--- src/rtl/fifo_sync.sv ---
// Single-clock FIFO with registered read port, exact occupancy count,
// programmable almost-full/almost-empty thresholds and sticky error flags.
module fifo_sync #(
  parameter int WIDTH      = 8,
  parameter int DEPTH_LOG2 = 4,
  parameter int AF_LEVEL   = 12,
  parameter int AE_LEVEL   = 2
) (
  input  logic                  clk,
  input  logic                  rst_n,
  input  logic                  write,
  input  logic [WIDTH-1:0]      dataWrite,
  input  logic                  read,
  output logic [WIDTH-1:0]      dataRead,
  output logic                  dataReadReady,
  output logic                  full,
  output logic                  empty,
  output logic                  almostFull,
  output logic                  almostEmpty,
  output logic [DEPTH_LOG2:0]   count,
  output logic                  overflow,
  output logic                  underflow,
  input  logic                  clearErrors
);

  localparam int DEPTH = 2 ** DEPTH_LOG2;
  localparam logic [DEPTH_LOG2:0]   DEPTH_C = (DEPTH_LOG2 + 1)'(DEPTH);
  localparam logic [DEPTH_LOG2:0]   AF_C    = (DEPTH_LOG2 + 1)'(AF_LEVEL);
  localparam logic [DEPTH_LOG2:0]   AE_C    = (DEPTH_LOG2 + 1)'(AE_LEVEL);
  localparam logic [DEPTH_LOG2:0]   CNT_ONE = (DEPTH_LOG2 + 1)'(1);
  localparam logic [DEPTH_LOG2-1:0] PTR_ONE = DEPTH_LOG2'(1);

  logic [WIDTH-1:0]      mem_q [DEPTH];
  logic [DEPTH_LOG2-1:0] ptr_wr_q, ptr_wr_d;
  logic [DEPTH_LOG2-1:0] ptr_rd_q, ptr_rd_d;
  logic [DEPTH_LOG2:0]   count_q, count_d;
  logic [WIDTH-1:0]      data_rd_q, data_rd_d;
  logic                  rd_rdy_q, rd_rdy_d;
  logic                  ovf_q, ovf_d;
  logic                  udf_q, udf_d;
  logic                  wr_ok, rd_ok;

  // A read at full frees a slot in the same cycle, so the write is still taken.
  assign wr_ok = write && (!full || read);
  assign rd_ok = read && !empty;

  always_comb begin
    ptr_wr_d  = ptr_wr_q;
    ptr_rd_d  = ptr_rd_q;
    count_d   = count_q;
    data_rd_d = data_rd_q;
    rd_rdy_d  = rd_ok;
    if (wr_ok) ptr_wr_d = ptr_wr_q + PTR_ONE;
    if (rd_ok) begin
      ptr_rd_d  = ptr_rd_q + PTR_ONE;
      data_rd_d = mem_q[ptr_rd_q];
    end
    if (wr_ok && !rd_ok)      count_d = count_q + CNT_ONE;
    else if (!wr_ok && rd_ok) count_d = count_q - CNT_ONE;
    // A rejection in the same cycle as clearErrors leaves the flag set.
    ovf_d = (ovf_q && !clearErrors) || (write && !wr_ok);
    udf_d = (udf_q && !clearErrors) || (read && !rd_ok);
  end

  always_ff @(posedge clk or negedge rst_n) begin
    if (!rst_n) begin
      ptr_wr_q  <= '0;
      ptr_rd_q  <= '0;
      count_q   <= '0;
      data_rd_q <= '0;
      rd_rdy_q  <= 1'b0;
      ovf_q     <= 1'b0;
      udf_q     <= 1'b0;
    end else begin
      ptr_wr_q  <= ptr_wr_d;
      ptr_rd_q  <= ptr_rd_d;
      count_q   <= count_d;
      data_rd_q <= data_rd_d;
      rd_rdy_q  <= rd_rdy_d;
      ovf_q     <= ovf_d;
      udf_q     <= udf_d;
    end
  end

  // Storage is deliberately unreset; stale contents are never observable.
  always_ff @(posedge clk) begin
    if (wr_ok) mem_q[ptr_wr_q] <= dataWrite;
  end

  assign dataRead      = data_rd_q;
  assign dataReadReady = rd_rdy_q;
  assign count         = count_q;
  assign overflow      = ovf_q;
  assign underflow     = udf_q;
  assign full          = (count_q == DEPTH_C);
  assign empty         = (count_q == '0);
  assign almostFull    = (count_q >= AF_C);
  assign almostEmpty   = (count_q <= AE_C);

endmodule
--- config.mk ---
export PLATFORM = asap7
export DESIGN_NAME = fifo_sync
export DESIGN_NICKNAME = d
export VERILOG_FILES = /design/src/rtl/fifo_sync.sv
export SDC_FILE = /design/constraint.sdc
export NUM_CORES = 1
export LEC_CHECK = 0
export ABC_AREA = 1
export BUFFER_PORTS_ARGS = -buffer_cell BUFx2_ASAP7_75t_R
export CORE_ASPECT_RATIO = 2
export CORE_MARGIN = 1.2
export CORE_UTILIZATION = 40
export CORNER = TC
export CTS_CLUSTER_DIAMETER = 8
export DETAILED_ROUTE_END_ITERATION = 16
export PLACE_DENSITY = 0.59
export SLEW_MARGIN = 20
export SYNTH_ARGS = -nofsm -noshare
export SYNTH_HDL_FRONTEND = slang
export SYNTH_SLANG_ARGS = --single-unit
--- constraint.sdc ---
# times in ps, capacitances in fF
create_clock -name clk -period 820 [get_ports clk]
set_input_delay 41 -clock clk [delete_from_list [all_inputs] [get_ports clk]]
set_output_delay 41 -clock clk [all_outputs]
set_load 1 [all_outputs]
==> Yosys cells after proc, flatten, opt, wreduce, memory -nomap -nowiden <==
Memories as Yosys holds them, arrays and structs flattened. A register that Yosys moved wholly into a read port is not among the register bits.
Index checks and enable logic that the tools add are counted.
W data, S select, Z words.
{ "classes": {"add_sub_neg": 4, "n_lt_le_gt_ge": 2, "eq_ne": 1, "muxes": 4, "reduce_logical": 19} }
{ "ops": {"columns": ["op", "count"], "rows": [
  ["$mux W5", 2],
  ["$add A4 B1 Y4 const B", 2],
  ["$logic_and A1 B1 Y1", 8],
  ["$logic_not A1 Y1", 6],
  ["$add A5 B1 Y5 const B", 1],
  ["$eq A5 B5 Y1 const B", 1],
  ["$ge A5 B4 Y1 const B", 1],
  ["$le A5 B2 Y1 const B", 1],
  ["$logic_not A5 Y1", 1],
  ["$sub A5 B1 Y5 const B", 1],
  ["$logic_or A1 B1 Y1", 3],
  ["$mux W1", 2],
  ["$reduce_bool A2 Y1", 1]
]} }
{ "totals": {"ff_bits": 16, "mem_bits_rw": 128, "out_inout_bits": 20, "wordCells": 37, "n_memories": 1} }
{ "mem_list": {"columns": ["memory", "depth", "word_bits", "rd", "rd_ports_with_merged_regs", "write_ports", "line_no", "rtl"], "rows": [
  ["mem_q", 16, 8, 1, 1, 1, "33", "logic [WIDTH-1:0] mem_q [DEPTH];"]
]} }

==> Depth between registers and ports, before layout <==
Gate-level depths: netlist of run 1.
{ "logic_depth": {"ltp_word": 8, "depth_mapped": 13} }

==> Worst setup path before layout of run 1 <==
OpenSTA, ideal clock, no wires.
{ "synth_path": {"path_kind": "register to register", "startpoint": "register count_q[1], in the netlist count[1]", "endpoint": "register count_q[3], in the netlist count[3]", "setup_ps": 27.4, "arrival_ps": 383.7, "t_required_ps": 792.6, "setup_slack_ps": 408.9, "path_stages_with_launch": 12, "path_buffers": 0, "period_less_slack_ps": 411.1, "cell_sequence": "DFFASRHQNx1 NAND2x2 NOR3x2 AOI21x1 NAND2x1 INVx1 FAx1 FAx1 XOR2x2 NOR2x1 AOI21x1 OAI21x1"} }
{ "synth_via": {"elab_chain_len": 7, "word_cells_on_any_way": 16} }
{ "synth_lines": {"columns": ["item", "line_no", "rtl"], "rows": [
  ["from (decl)", "36", "logic [DEPTH_LOG2:0] count_q, count_d;"],
  ["from (signal assigned)", "77", "count_q <= count_d;"],
  ["$eq A5 B5 Y1 (*)", "95", "assign full = (count_q == DEPTH_C);"],
  ["named net full", "16", "output logic full,"],
  ["$logic_not A1 Y1 (*)", "44", "assign wr_ok = write && (!full || read);"],
  ["$logic_or A1 B1 Y1 (*)", "44", null],
  ["$logic_and A1 B1 Y1 (*)", "44", null],
  ["$logic_not A1 Y1", "59", "else if (!wr_ok && rd_ok) count_d = count_q - CNT_ONE;"],
  ["$logic_and A1 B1 Y1", "59", null],
  ["$reduce_bool A2 Y1 (no line)", null, null]
]} }
Mark *: on every way through the listed nets, which the timed path passes. The rest lies on a longest branch. The select of a mux whose other input is x is not followed.
A chain may end at the register's enable or synchronous reset.

==> Final worst setup path of run 1 <==
{ "layout_path": {"startpoint": "register count_q[3], in the netlist count[3]", "endpoint": "register count_q[4], in the netlist count[4]"} }
{ "layout_via": {"elab_chain_len": 7, "word_cells_on_any_way": 16} }
{ "layout_lines": {"columns": ["item"], "rows": [
  ["branches (longest 7 deep; another with $sub A5 B1 Y5)"]
]} }
Parallel ways; which one is timed is not known. The select of a mux whose other input is x is not followed.

==> results.rst, run 1 <==
.. list-table::
   :header-rows: 1

   * - Metric
     - Value
   * - All-Layer GR Usage
     - 0.0769
   * - Top cells by area in the synthesized netlist
     - DFFHQNx1 32%, OAI21x1 16%, NAND2x1 12%
   * - M2 track demand over resource in global routing
     - 0.150
   * - DP Wirelength
     - 1.59 mm
   * - Layout cell share with drive strength beyond 1
     - 0.179
   * - Vias in the first global route
     - 6729
   * - Horizontal extent of the die
     - 14.6 um
   * - Buffer levels on the longest clock path
     - 2
   * - Cell repeated most along the worst path
     - NOR2x1
   * - Height of the die
     - 26.7 um
   * - Count of vias placed by the detailed router
     - 7159
   * - Slew at the pin with the worst max-slew slack
     - 239 ps
   * - Cell chain of the critical path
     - NAND3x1 > OAI21x1 > NAND2x1 > INVx1 > FAx1 > NOR2x1 > INVx1 > NOR2x1 > AOI21x1 > NOR3x1 > NOR2x1
   * - Total number of yosys warnings
     - 1
   * - List of most frequent post-synthesis cells
     - 164 x OAI21x1, 160 x NAND2x1, 155 x INVx1
   * - Max-slew headroom
     - 0.252
   * - RSZ-0062 raised after global routing
     - no
   * - Crit. End Element
     - flop
   * - M3 track demand over resource
     - 0.180
   * - Number of instances in the placed design
     - 1107
   * - Proportion of synthesized chip area in sequential cells
     - 0.392
   * - Leakage power of the design
     - 97.5 nW
   * - Status
     - complete, no violations
   * - Number of setup violations in the final report
     - 0
   * - Clock sink total
     - 152
   * - Gate Count Post-Synth
     - 917
   * - Leftover overflow at the end of global routing
     - 0
   * - Synth area leader
     - DFFHQNx1
   * - Layout Cell Area excl Fill
     - 131 um2
   * - Placed Instance Area
     - 123 um2
   * - Data arrival, critical path
     - 591 ps
   * - Highest cell delay on the worst timing path
     - 89 ps
   * - Source-to-sink clock delay at the later pin of the worst-skew pair
     - 83 ps
   * - Global-route wire length before repair
     - 3.63 mm
   * - Die footprint
     - 389 um2
   * - Prevailing post-synth register cell
     - DFFHQNx1
   * - Top achievable clock speed
     - 1.88 GHz
   * - Proportion of register bits with asynchronous set or reset after synthesis
     - 0.158
   * - Final critical-path required period
     - 532 ps
   * - Number of buffer cells added on primary ports
     - 32
   * - Largest fanout of any net on the critical path
     - 23
   * - Final Hold Vio Count
     - 0
   * - Fin Setup TNS
     - 0 ps
   * - NumNets Final
     - 977
   * - Routed Antenna Nets
     - 0
   * - Startpoint kind of the worst setup timing path
     - flop
   * - Final routed wire length divided by cell count
     - 2.01 um
   * - M4 usage
     - 0.0187
   * - Clock Root Buffer
     - BUFx8
   * - PwrDens
     - 10400 nW/um2
   * - Pin count of the biggest net entering global routing
     - 69
   * - Min-Delay Path Class
     - in2reg
   * - Starting density of the core
     - 0.407
   * - Count of antenna diodes in the layout
     - 0
   * - Clock input transition at the sequential cells of the worst setup and hold paths
     - 13 ps
   * - Period utilisation layout
     - 0.649
   * - Count of unique library cells instantiated by Yosys
     - 25
   * - Portion of synthesized cell area occupied by the leading cell type
     - 0.315
   * - Cell Rows
     - 89
   * - Synthesized cell area
     - 118 um2
   * - Worst supply voltage drop on vdd
     - 2.22 mV
   * - Post-placement worst setup slack
     - 291 ps
   * - Placeable core region
     - 291 um2
   * - DRC
     - 0
   * - Final core occ
     - 0.452
   * - Signed area change from the synthesized netlist to the final layout
     - 10.9%
   * - Slew Limit Fails
     - 0
   * - Slowest cell on the critical path
     - NAND2x1
   * - First DRT Iteration DRCs
     - 77
   * - CTS tree
     - done
   * - #FFs+latches synth
     - 152
   * - Number of maximum-capacitance violations
     - 0
   * - Routed wire length
     - 2.32 mm
   * - Crit Path Class
     - reg2reg
   * - Number of gates resized after cts
     - 0
   * - Routability congestion estimate
     - 0.551
   * - Count leader, synth
     - OAI21x1
   * - Worst Setup Slack, final
     - 288 ps
   * - Number of cells in the finished layout apart from fillers
     - 1152
   * - Number of buffers created by CTS
     - 17
   * - DRT Pass-1 Iters
     - 3
   * - Worst Path Required
     - 879 ps
   * - Post-Synthesis Mean Instance Area
     - 0.129 um2
   * - Grt peak-use layer
     - M3
   * - Number of vias per cell after detailed routing
     - 6.21
   * - Ports placed on the boundary
     - 33
   * - Final setup skew
     - 9.90 ps
   * - Register-to-Register Setup Slack
     - 288 ps
   * - H-tree depth
     - 4
critical path, delay by kind of cell, from the launching register on:
kind | cells | cell delay [ps]
AOI/OAI and AO/OA | 2 | 109
adders and majority gates | 1 | 53
buffers and inverters | 2 | 49
DFF | 1 | 85
and+or+nand+nor | 6 | 207
layout make-up:
type / instances / area, um2
multi-input cells: 559 / 60.2
flip-flops and latches: 152 / 46.4
well taps: 178 / 5.19
fillers: 1510 / 159
tie cells: 24 / 1.05
clock buffers: 28 / 7.42
repair buffers: 53 / 4.02
clock inverters: 3 / 0.219
inverters: 155 / 6.78
power by group:
part | internal, mW | leakage [nW] | switching (mW) | total (mW)
logic | 0.240 | 52.3 | 0.383 | 0.624
registers | 0.408 | 33.5 | 0.0542 | 0.462
clock network | 0.190 | 11.7 | 0.0960 | 0.287
total | 0.838 | 97.5 | 0.534 | 1.37
metrics by stage:
stage | power (mW) | hold WS [ps]
floorplan | 1.03 | 19.8
global placement | 1.09 | 62.6
detailed placement | 1.10 | 62.3
CTS | 1.38 | 0.622
global route | 1.43 | 0.316
finish | 1.37 | 2.86
flip-flops by register name, summed over array words and instances (netlist names):
name and flops:
mem_q 128, dataRead 8, overflow 1, count 5, dataReadReady 1, underflow 1
ptr_wr_q 4, ptr_rd_q 4
final timing paths:
| path | to | from | cells after the start |
|---|---|---|---|
| max | count[4] | count[3] | 11 |
| min | overflow | clearErrors | 4 |
| max reg2reg | count[4] | count[3] | 11 |
| min reg2reg | mem_q[3][6] | mem_q[3][6] | 2 |
| max in group asynchronous | dataRead[4] | rst_n | 3 |
| min in group asynchronous | ptr_wr_q[2] | rst_n | 3 |
kinds of logic after synthesis:
family / share of synthesized area
AO/OA/AOI/OAI: 0.271
AND/OR/NAND/NOR: 0.224
buffers and inverters: 0.0992
flip-flops: 0.392
XOR/XNOR: 0.00948
adder cells (fa/ha/maj): 0.00345
other: 0.000369
metal layers:
metal	vias up	wire length [um]
M7	-	0
M6	0	0
M5	0	39
M4	25	104
M3	171	1320
M2	4040	851
M1	2923	-
cell usage in the layout (no fill, tap or decap), drive strengths merged:
| cell | Yosys | final |
|---|---|---|
| AND3 | 2 | 2 |
| OR3 | 3 | 3 |
| AO32 | 2 | 2 |
| NAND2 | 162 | 162 |
| NOR3 | 2 | 2 |
| OAI21 | 164 | 164 |
| OA21 | 49 | 49 |
| AO21 | 29 | 29 |
| TIEHI | 1 | 24 |
| FA | 2 | 2 |
| DFFASRHQN | 24 | 24 |
| BUF | 50 | 81 |
| INV | 155 | 158 |
| NAND3 | 20 | 20 |
| AND2 | 17 | 17 |
| DFFHQN | 128 | 128 |
| XOR2 | 7 | 7 |
| NOR2 | 55 | 55 |
| AOI21 | 45 | 45 |
timing repair:
action                    4_1_cts  5_1_grt
hold endpoints to repair       42        2
setup buffers                   0        0
hold buffers                   13        1
Note: power is estimated with default switching activity, not from simulation.
==> inputs of run 2 (changes only) <==
==> constraint.sdc (replaced) <==
# times in ps, capacitances in fF
create_clock -name clk -period 510 [get_ports clk]
set_input_delay 25.5 -clock clk [delete_from_list [all_inputs] [get_ports clk]]
set_output_delay 25.5 -clock clk [all_outputs]
set_load 1 [all_outputs]
==> results.rst, run 2 (same netlist as run 1, synthesis figures left out) <==
.. list-table::
   :header-rows: 1

   * - Metric
     - Value
   * - Number of buffer and inverter instances along the worst setup path
     - 1 (-1)
   * - Cell chain of the critical path
     - NAND3x1 > OAI21x1 > NAND2x1 > INVx1 > FAx1 > FAx1 > XOR2x2 > NOR2x1 > AOI21x1 > OAI21x1
   * - Horizontal extent of the die
     - 14.6 um (unchanged)
   * - Die footprint
     - 389 um2 (unchanged)
   * - Top cell family by delay on the critical path
     - simple AND/OR/NAND/NOR gates
   * - DP Wirelength
     - 1.67 mm (+4.7%)
   * - Layout Cell Area excl Fill
     - 132 um2 (+0.50%)
   * - Worst supply voltage drop on vdd
     - 3.86 mV (+74%)
   * - Crit Path Class
     - reg2reg
   * - Pin count of the biggest net entering global routing
     - 37 (-46%)
   * - Signed area change from the synthesized netlist to the final layout
     - 11.4%
   * - Largest register by flop count
     - mem_q
   * - Clock power frac
     - 0.197 (-0.012)
   * - Leftover overflow at the end of global routing
     - 0 (unchanged)
   * - PwrDens
     - 16500 nW/um2 (+58%)
   * - Worst Path Required
     - 583 ps (-296 ps)
   * - All-Layer GR Usage
     - 0.0787 (+0.00184)
   * - Routed Antenna Nets
     - 0 (unchanged)
   * - Crit. End Element
     - flop
   * - DRC
     - 0 (unchanged)
   * - Routed wire length
     - 2.37 mm (+2.4%)
   * - Clock input transition at the sequential cells of the worst setup and hold paths
     - 12 ps (about the same)
   * - Leading cell type in the layout, fill and taps excluded
     - OAI21x1
   * - Top achievable clock speed
     - 2.45 GHz (+30%)
   * - Global-route wire length before repair
     - 3.72 mm (+2.5%)
   * - Startpoint kind of the worst setup timing path
     - flop
   * - Number of buffer cells added on primary ports
     - 32 (unchanged)
   * - DRT Pass-1 Iters
     - 3 (unchanged)
   * - Count of vias placed by the detailed router
     - 7261 (+1.4%)
   * - Count of antenna diodes in the layout
     - 0 (unchanged)
   * - Sw Pwr
     - 855 uW (+60%)
   * - Buffer levels on the longest clock path
     - 2 (unchanged)
   * - Ports placed on the boundary
     - 33 (unchanged)
   * - Setup bufs post-CTS
     - 0 (unchanged)
   * - Clock sink total
     - 152 (unchanged)
   * - Slowest cell on the critical path
     - DFFASRHQNx1
   * - Source-to-sink clock delay at the later pin of the worst-skew pair
     - 81 ps (about the same)
   * - First DRT Iteration DRCs
     - 83 (+7.8%)
   * - Slew at the pin with the worst max-slew slack
     - 206 ps (-33.1 ps)
   * - RSZ-0062 raised after global routing
     - no
   * - H-tree depth
     - 4 (unchanged)
   * - Post-placement worst setup slack
     - 99.8 ps (-191 ps)
   * - Slew Limit Fails
     - 0 (unchanged)
   * - Share of total power in sequential cells
     - 0.344 (+0.007)
   * - Min-Delay Path Class
     - in2reg
   * - Period utilisation layout
     - 0.800 (+0.151)
   * - Final routed wire length divided by cell count
     - 2.03 um (+0.93%)
   * - Number of maximum-capacitance violations
     - 0 (unchanged)
   * - Highest-count cells in the layout ignoring fill and taps
     - 164 x OAI21x1, 160 x NAND2x1, 155 x INVx1, 128 x DFFHQNx1, 65 x BUFx2
   * - NumNets Final
     - 994 (+1.7%)
   * - Largest fanout of any net on the critical path
     - 6 (-74%)
   * - Gate power share
     - 0.459 (+0.004)
   * - Design internal power
     - 1.32 mW (+58%)
   * - Placed Instance Area
     - 123 um2 (+0.31%)
   * - CTS tree
     - done
   * - Final setup skew
     - 8.54 ps (-1.36 ps)
   * - Status
     - complete, no violations
   * - Leakage power of the design
     - 97.9 nW (+0.37%)
   * - Clock Root Buffer
     - BUFx8
   * - Fin Setup TNS
     - 0 ps (unchanged)
   * - Data arrival, critical path
     - 481 ps (-110 ps)
   * - Fraction of power spent switching nets
     - 0.393 (+0.00382)
   * - Worst Setup Slack, final
     - 102 ps (-186 ps)
   * - Hold Worst Slack
     - 9.07 ps (+6.21 ps)
   * - Number of vias per cell after detailed routing
     - 6.21 (about the same)
   * - Highest cell delay on the worst timing path
     - 86 ps (-3 ps)
   * - Final critical-path required period
     - 408 ps (-124 ps)
   * - Number of buffers created by CTS
     - 17 (unchanged)
   * - Max-slew headroom
     - 0.356 (+0.103)
   * - Starting density of the core
     - 0.407 (unchanged)
   * - Number of setup violations in the final report
     - 0 (unchanged)
   * - Vias in the first global route
     - 6919 (+2.8%)
   * - Placeable core region
     - 291 um2 (unchanged)
   * - Layout cell share with drive strength beyond 1
     - 0.193 (+0.0141)
   * - Routability congestion estimate
     - 0.549 (-0.27%)
   * - Cell Rows
     - 89 (unchanged)
   * - Height of the die
     - 26.7 um (unchanged)
   * - Max reg flops
     - 128 (unchanged)
   * - Final Hold Vio Count
     - 0 (unchanged)
-- run 2: power groups by stage --
stage          clock, mW  sequential, mW  combinational [mW]
6_report           0.429           0.749               0.999
5_1_grt            0.444           0.760                1.06
4_1_cts            0.434           0.751                1.01
3_5_place_dp           0           0.761                1.00
3_3_place_gp           0           0.760               0.997
2_1_floorplan          0           0.740               0.910
-- run 2: stage by stage --
stage	std cells	power (mW)	utilization
after CTS	1169	2.19	0.454
after floorplan	940	1.65	-
after detailed placement	1112	1.76	0.423
after global placement	1112	1.76	0.423
final	1169	2.18	0.454
after global routing	1169	2.26	0.454
-- run 2: layout make-up --
cell class / instances / area, um2
clock buffer: 31 / 7.04
sequential: 152 / 46.4
fill: 1532 / 159
tie: 24 / 1.05
tap: 178 / 5.19
timing repair buffer: 70 / 5.28
multi-input combinational: 559 / 60.2
inverter: 155 / 6.78
-- run 2: repair_timing --
item                                   CTS  global route
resized for setup                        0             0
endpoints found under the hold margin   43             0
hold buffers                            26             0
-- run 2: per-layer routing --
metal	routed length [um]	up-vias	global-route usage	part of all wire
M1	-	2958	-	-
M3	1390	180	0.191	0.59
M4	92	22	0.0191	0.039
M5	43	0	0.0202	0.018
M7	0	-	0	0
M6	0	0	0	0
M2	844	4101	0.146	0.36
-- run 2: final timing paths --
path	from	end	slack, ps	cells past startpoint
hold / removal	dataWrite[0]	mem_q[7][0]	9	4
min in group asynchronous	rst_n	underflow	12	4
setup reg to reg	count[3]	count[3]	102	10
hold reg to reg	mem_q[3][6]	mem_q[3][6]	67	2
max in group asynchronous	rst_n	ptr_wr_q[2]	460	4
setup / recovery	count[3]	count[3]	102	10
-- run 2: worst register-to-register path, stage by stage (launching register included) --
cell and delay [ps]:
DFFASRHQNx1 86, NAND3x1 45, OAI21x1 19, NAND2x1 42, INVx1 31, FAx1 53, FAx1 36, XOR2x2 47
NOR2x1 15, AOI21x1 18, OAI21x1 13
==> inputs of run 3 (changes only) <==
--- a/config.mk
+++ b/config.mk
@@ -5,7 +5,7 @@
 export SDC_FILE = /design/constraint.sdc
 export NUM_CORES = 1
 export LEC_CHECK = 0
-export ABC_AREA = 1
+export ABC_AREA = 0
 export BUFFER_PORTS_ARGS = -buffer_cell BUFx2_ASAP7_75t_R
 export CORE_ASPECT_RATIO = 2
 export CORE_MARGIN = 1.2
@@ -13,7 +13,7 @@
 export CORNER = TC
 export CTS_CLUSTER_DIAMETER = 8
 export DETAILED_ROUTE_END_ITERATION = 16
-export PLACE_DENSITY = 0.59
+export PLACE_DENSITY = 0.61
 export SLEW_MARGIN = 20
 export SYNTH_ARGS = -nofsm -noshare
 export SYNTH_HDL_FRONTEND = slang
==> constraint.sdc (replaced) <==
# times in ps, capacitances in fF
create_clock -name clk -period 360 [get_ports clk]
set_input_delay 18 -clock clk [delete_from_list [all_inputs] [get_ports clk]]
set_output_delay 18 -clock clk [all_outputs]
set_load 1 [all_outputs]
==> results.rst, run 3 <==
.. list-table::
   :header-rows: 1

   * - Metric
     - Value
   * - Status
     - complete, no violations
   * - Share of the synthesized area in compound gates (AO/OA/AOI/OAI)
     - 0.231 (-0.0405)
   * - R2R cell count
     - 8 (-2)
   * - RSZ-0062 raised after global routing
     - no
   * - Count of unique library cells instantiated by Yosys
     - 35 (+40%)
   * - Period utilisation layout
     - 0.968 (+0.168)
   * - Highest-count cells in the layout ignoring fill and taps
     - 154 x AO21x1, 128 x DFFHQNx1, 107 x NOR2x1, 57 x AND2x2, 54 x BUFx2
   * - Worst Path Required
     - 421 ps (-162 ps)
   * - Horizontal extent of the die
     - 13.8 um (-5.5%)
   * - DRT Pass-1 Iters
     - 4 (+1)
   * - DRC
     - 0 (unchanged)
   * - Clock input transition at the sequential cells of the worst setup and hold paths
     - 12 ps (about the same)
   * - Share of total power in sequential cells
     - 0.395 (+0.051)
   * - Number of instances in the placed design
     - 935 (-16%)
   * - Number of cells in the finished layout apart from fillers
     - 986 (-16%)
   * - Count of vias placed by the detailed router
     - 6788 (-6.5%)
   * - Final critical-path required period
     - 348 ps (-59.6 ps)
   * - Design internal power
     - 2.03 mW (+54%)
   * - Placeable core region
     - 253 um2 (-13%)
   * - Count of antenna diodes in the layout
     - 0 (unchanged)
   * - Critical path origin
     - count[2]
   * - All-Layer GR Usage
     - 0.0781 (-0.000601)
   * - Max-slew headroom
     - 0.599 (+0.244)
   * - List of most frequent post-synthesis cells
     - 154 x AO21x1, 128 x DFFHQNx1, 107 x NOR2x1
   * - Worst supply voltage drop on vdd
     - 13.0 mV (+240%)
   * - Global-route wire length before repair
     - 3.42 mm (-7.9%)
   * - Number of setup violations in the final report
     - 0 (unchanged)
   * - Source-to-sink clock delay at the later pin of the worst-skew pair
     - 79 ps (-2 ps)
   * - Gate Count Post-Synth
     - 752 (-18%)
   * - Number of vias per cell after detailed routing
     - 6.88 (+11%)
   * - Fraction of power spent switching nets
     - 0.313 (-0.0804)
   * - CTS tree
     - done
   * - Leftover overflow at the end of global routing
     - 0 (unchanged)
   * - Slew at the pin with the worst max-slew slack
     - 128 ps (-78.0 ps)
   * - Clock power frac
     - 0.210 (+0.013)
   * - Crit Path Class
     - reg2reg
   * - Sw Pwr
     - 924 uW (+8.0%)
   * - Fin Setup TNS
     - 0 ps (unchanged)
   * - Startpoint kind of the worst setup timing path
     - flop
   * - Leading cell type in the layout, fill and taps excluded
     - AO21x1
   * - Final core occ
     - 0.459 (+0.00515)
   * - Portion of synthesized cell area occupied by the leading cell type
     - 0.362 (+0.0464)
   * - Synthesized cell area
     - 103 um2 (-13%)
   * - Cell Rows
     - 83 (-6.7%)
   * - Die footprint
     - 346 um2 (-11%)
   * - Prevailing post-synth register cell
     - DFFHQNx1
   * - Final Hold Vio Count
     - 0 (unchanged)
   * - Fraction of synthesized cell area in xor and xnor cells
     - 0.0157 (+0.00620)
   * - Worst Setup Slack, final
     - 11.5 ps (-90.4 ps)
   * - Slew Limit Fails
     - 0 (unchanged)
   * - Buffer levels on the longest clock path
     - 2 (unchanged)
   * - Leakage power of the design
     - 90.2 nW (-7.9%)
   * - Layout cell share with drive strength beyond 1
     - 0.278 (+0.0853)
   * - Number of buffers created by CTS
     - 17 (unchanged)
   * - Main combinational cell family by area after synthesis
     - compound AO/OA/AOI/OAI gates
   * - Starting density of the core
     - 0.408 (+0.000679)
   * - Routed Antenna Nets
     - 0 (unchanged)
   * - Number of maximum-capacitance violations
     - 0 (unchanged)
   * - Largest fanout of any net on the critical path
     - 4 (-2)
   * - NumNets Final
     - 822 (-17%)
   * - Critical path endpoint
     - count[2]
   * - First DRT Iteration DRCs
     - 164 (+98%)
   * - Total number of yosys warnings
     - 1 (unchanged)
   * - Top cells by area in the synthesized netlist
     - DFFHQNx1 36%, AO21x1 13%, NOR2x1 9.1%
   * - Count leader, synth
     - AO21x1
   * - Reg-to-Reg End
     - count[2]
   * - Proportion of synthesized chip area in sequential cells
     - 0.450 (+0.0578)
   * - Synth area leader
     - DFFHQNx1
   * - Ports placed on the boundary
     - 33 (unchanged)
   * - Routability congestion estimate
     - 0.574 (+4.5%)
   * - Top achievable clock speed
     - 2.87 GHz (+17%)
   * - Max reg flops
     - 128 (unchanged)
   * - #FFs+latches synth
     - 152 (unchanged)
   * - Adder-cell share of the synthesized area
     - 0.00396 (+0.000508)
   * - DP Wirelength
     - 1.50 mm (-9.9%)
   * - Final setup skew
     - 6.93 ps (-1.61 ps)
   * - Number of buffer cells added on primary ports
     - 32 (unchanged)
   * - Source of the worst register-to-register timing path
     - count[2]
   * - Proportion of register bits with asynchronous set or reset after synthesis
     - 0.158 (unchanged)
   * - Height of the die
     - 25.1 um (-6.0%)
   * - Crit. End Element
     - flop
   * - Final routed wire length divided by cell count
     - 2.22 um (+9.5%)
   * - Min-Delay Path Class
     - in2async
   * - Signed area change from the synthesized netlist to the final layout
     - 12.5%
   * - Post-synthesis share of cell area spent on and, or, nand and nor gates
     - 0.222 (-0.00246)
   * - Vias in the first global route
     - 6488 (-6.2%)
   * - PwrDens
     - 25400 nW/um2 (+54%)
   * - Post-placement worst setup slack
     - 20.2 ps (-79.6 ps)
   * - Gate power share
     - 0.395 (-0.064)
   * - Hold Worst Slack
     - 2.48 ps (-6.59 ps)
   * - Clock sink total
     - 152 (unchanged)
   * - Register-to-Register Setup Slack
     - 12 ps (-90 ps)
   * - Clock Root Buffer
     - BUFx8
   * - Pin count of the biggest net entering global routing
     - 37 (unchanged)
   * - Data arrival, critical path
     - 409 ps (-72 ps)
   * - H-tree depth
     - 4 (unchanged)
   * - Routed wire length
     - 2.19 mm (-7.7%)
   * - Largest register by flop count
     - mem_q
   * - Post-Synthesis Mean Instance Area
     - 0.137 um2 (+6.3%)
run 3: cell count changes after synthesis, sizes merged, moves of 43 or more:
cell,previous run,this run
OAI21,164,16
AND2,17,60
NAND2,162,34
INV,155,38
NOR2,55,108
AO21,29,161
AOI21,45,0
run 3: worst min path at each step:
stage / slack (ps) / endpoint
2_1_floorplan: -3 / count[0]
3_3_place_gp: 38 / count[4]
3_5_place_dp: 40 / count[0]
4_1_cts: 0.2 / count[0]
5_1_grt: 4 / underflow
6_report: 2 / count[3]
run 3: logic make-up after synthesis:
logic type,count (synthesis)
and+or+nand+nor,250
DFF,152
buffers and inverters,100
other,1
adders and majority gates,2
AOI/OAI and AO/OA,237
xor gates and xnor gates,10
run 3: what timing repair did:
action / 4_1_cts / 5_1_grt
gates resized for setup: 0 / 0
endpoints found under the hold margin: 152 / 0
setup buffers: 0 / 0
hold buffers: 19 / 0
run 3: cell type report:
class,instances,area (um2)
Tap cell,166,4.84
Multi-Input combinational cell,499,48.7
Clock inverter,4,0.292
Fill cell,1221,137
Tie cell,24,1.05
Sequential cell,152,46.4
Clock buffer,28,7.04
Inverter,38,1.71
Timing Repair Buffer,75,6.05
run 3: stage by stage:
stage               power, mW  area [um2]
floorplan                2.19         104
global placement         2.32         107
detailed placement       2.34         107
CTS                      2.96         116
global route             3.05         116
finish                   2.96         116
run 3: routing by layer:
layer	GRT usage	routed length [um]	vias to the layer above
M6	0	0	0
M7	0	0	-
M2	0.150	742	3819
M5	0.0193	35	0
M1	-	-	2621
M4	0.0177	130	29
M3	0.187	1280	319
run 3: worst max-delay path: stages (launching register included):
cell and delay [ps]:
DFFASRHQNx1 68, AND4x1 45, NAND2x1 19, NAND2x1 30
INVx2 16, FAx1 41, FAx1 65, NAND2x1 23
OA21x2 24
run 3: power by group through the flow:
stage          combinational [mW]  sequential (mW)  clock [mW]
6_report                     1.17             1.17       0.621
3_5_place_dp                 1.16             1.18           0
3_3_place_gp                 1.15             1.18           0
5_1_grt                      1.22             1.18       0.642
2_1_floorplan                1.03             1.16           0
4_1_cts                      1.17             1.17       0.627
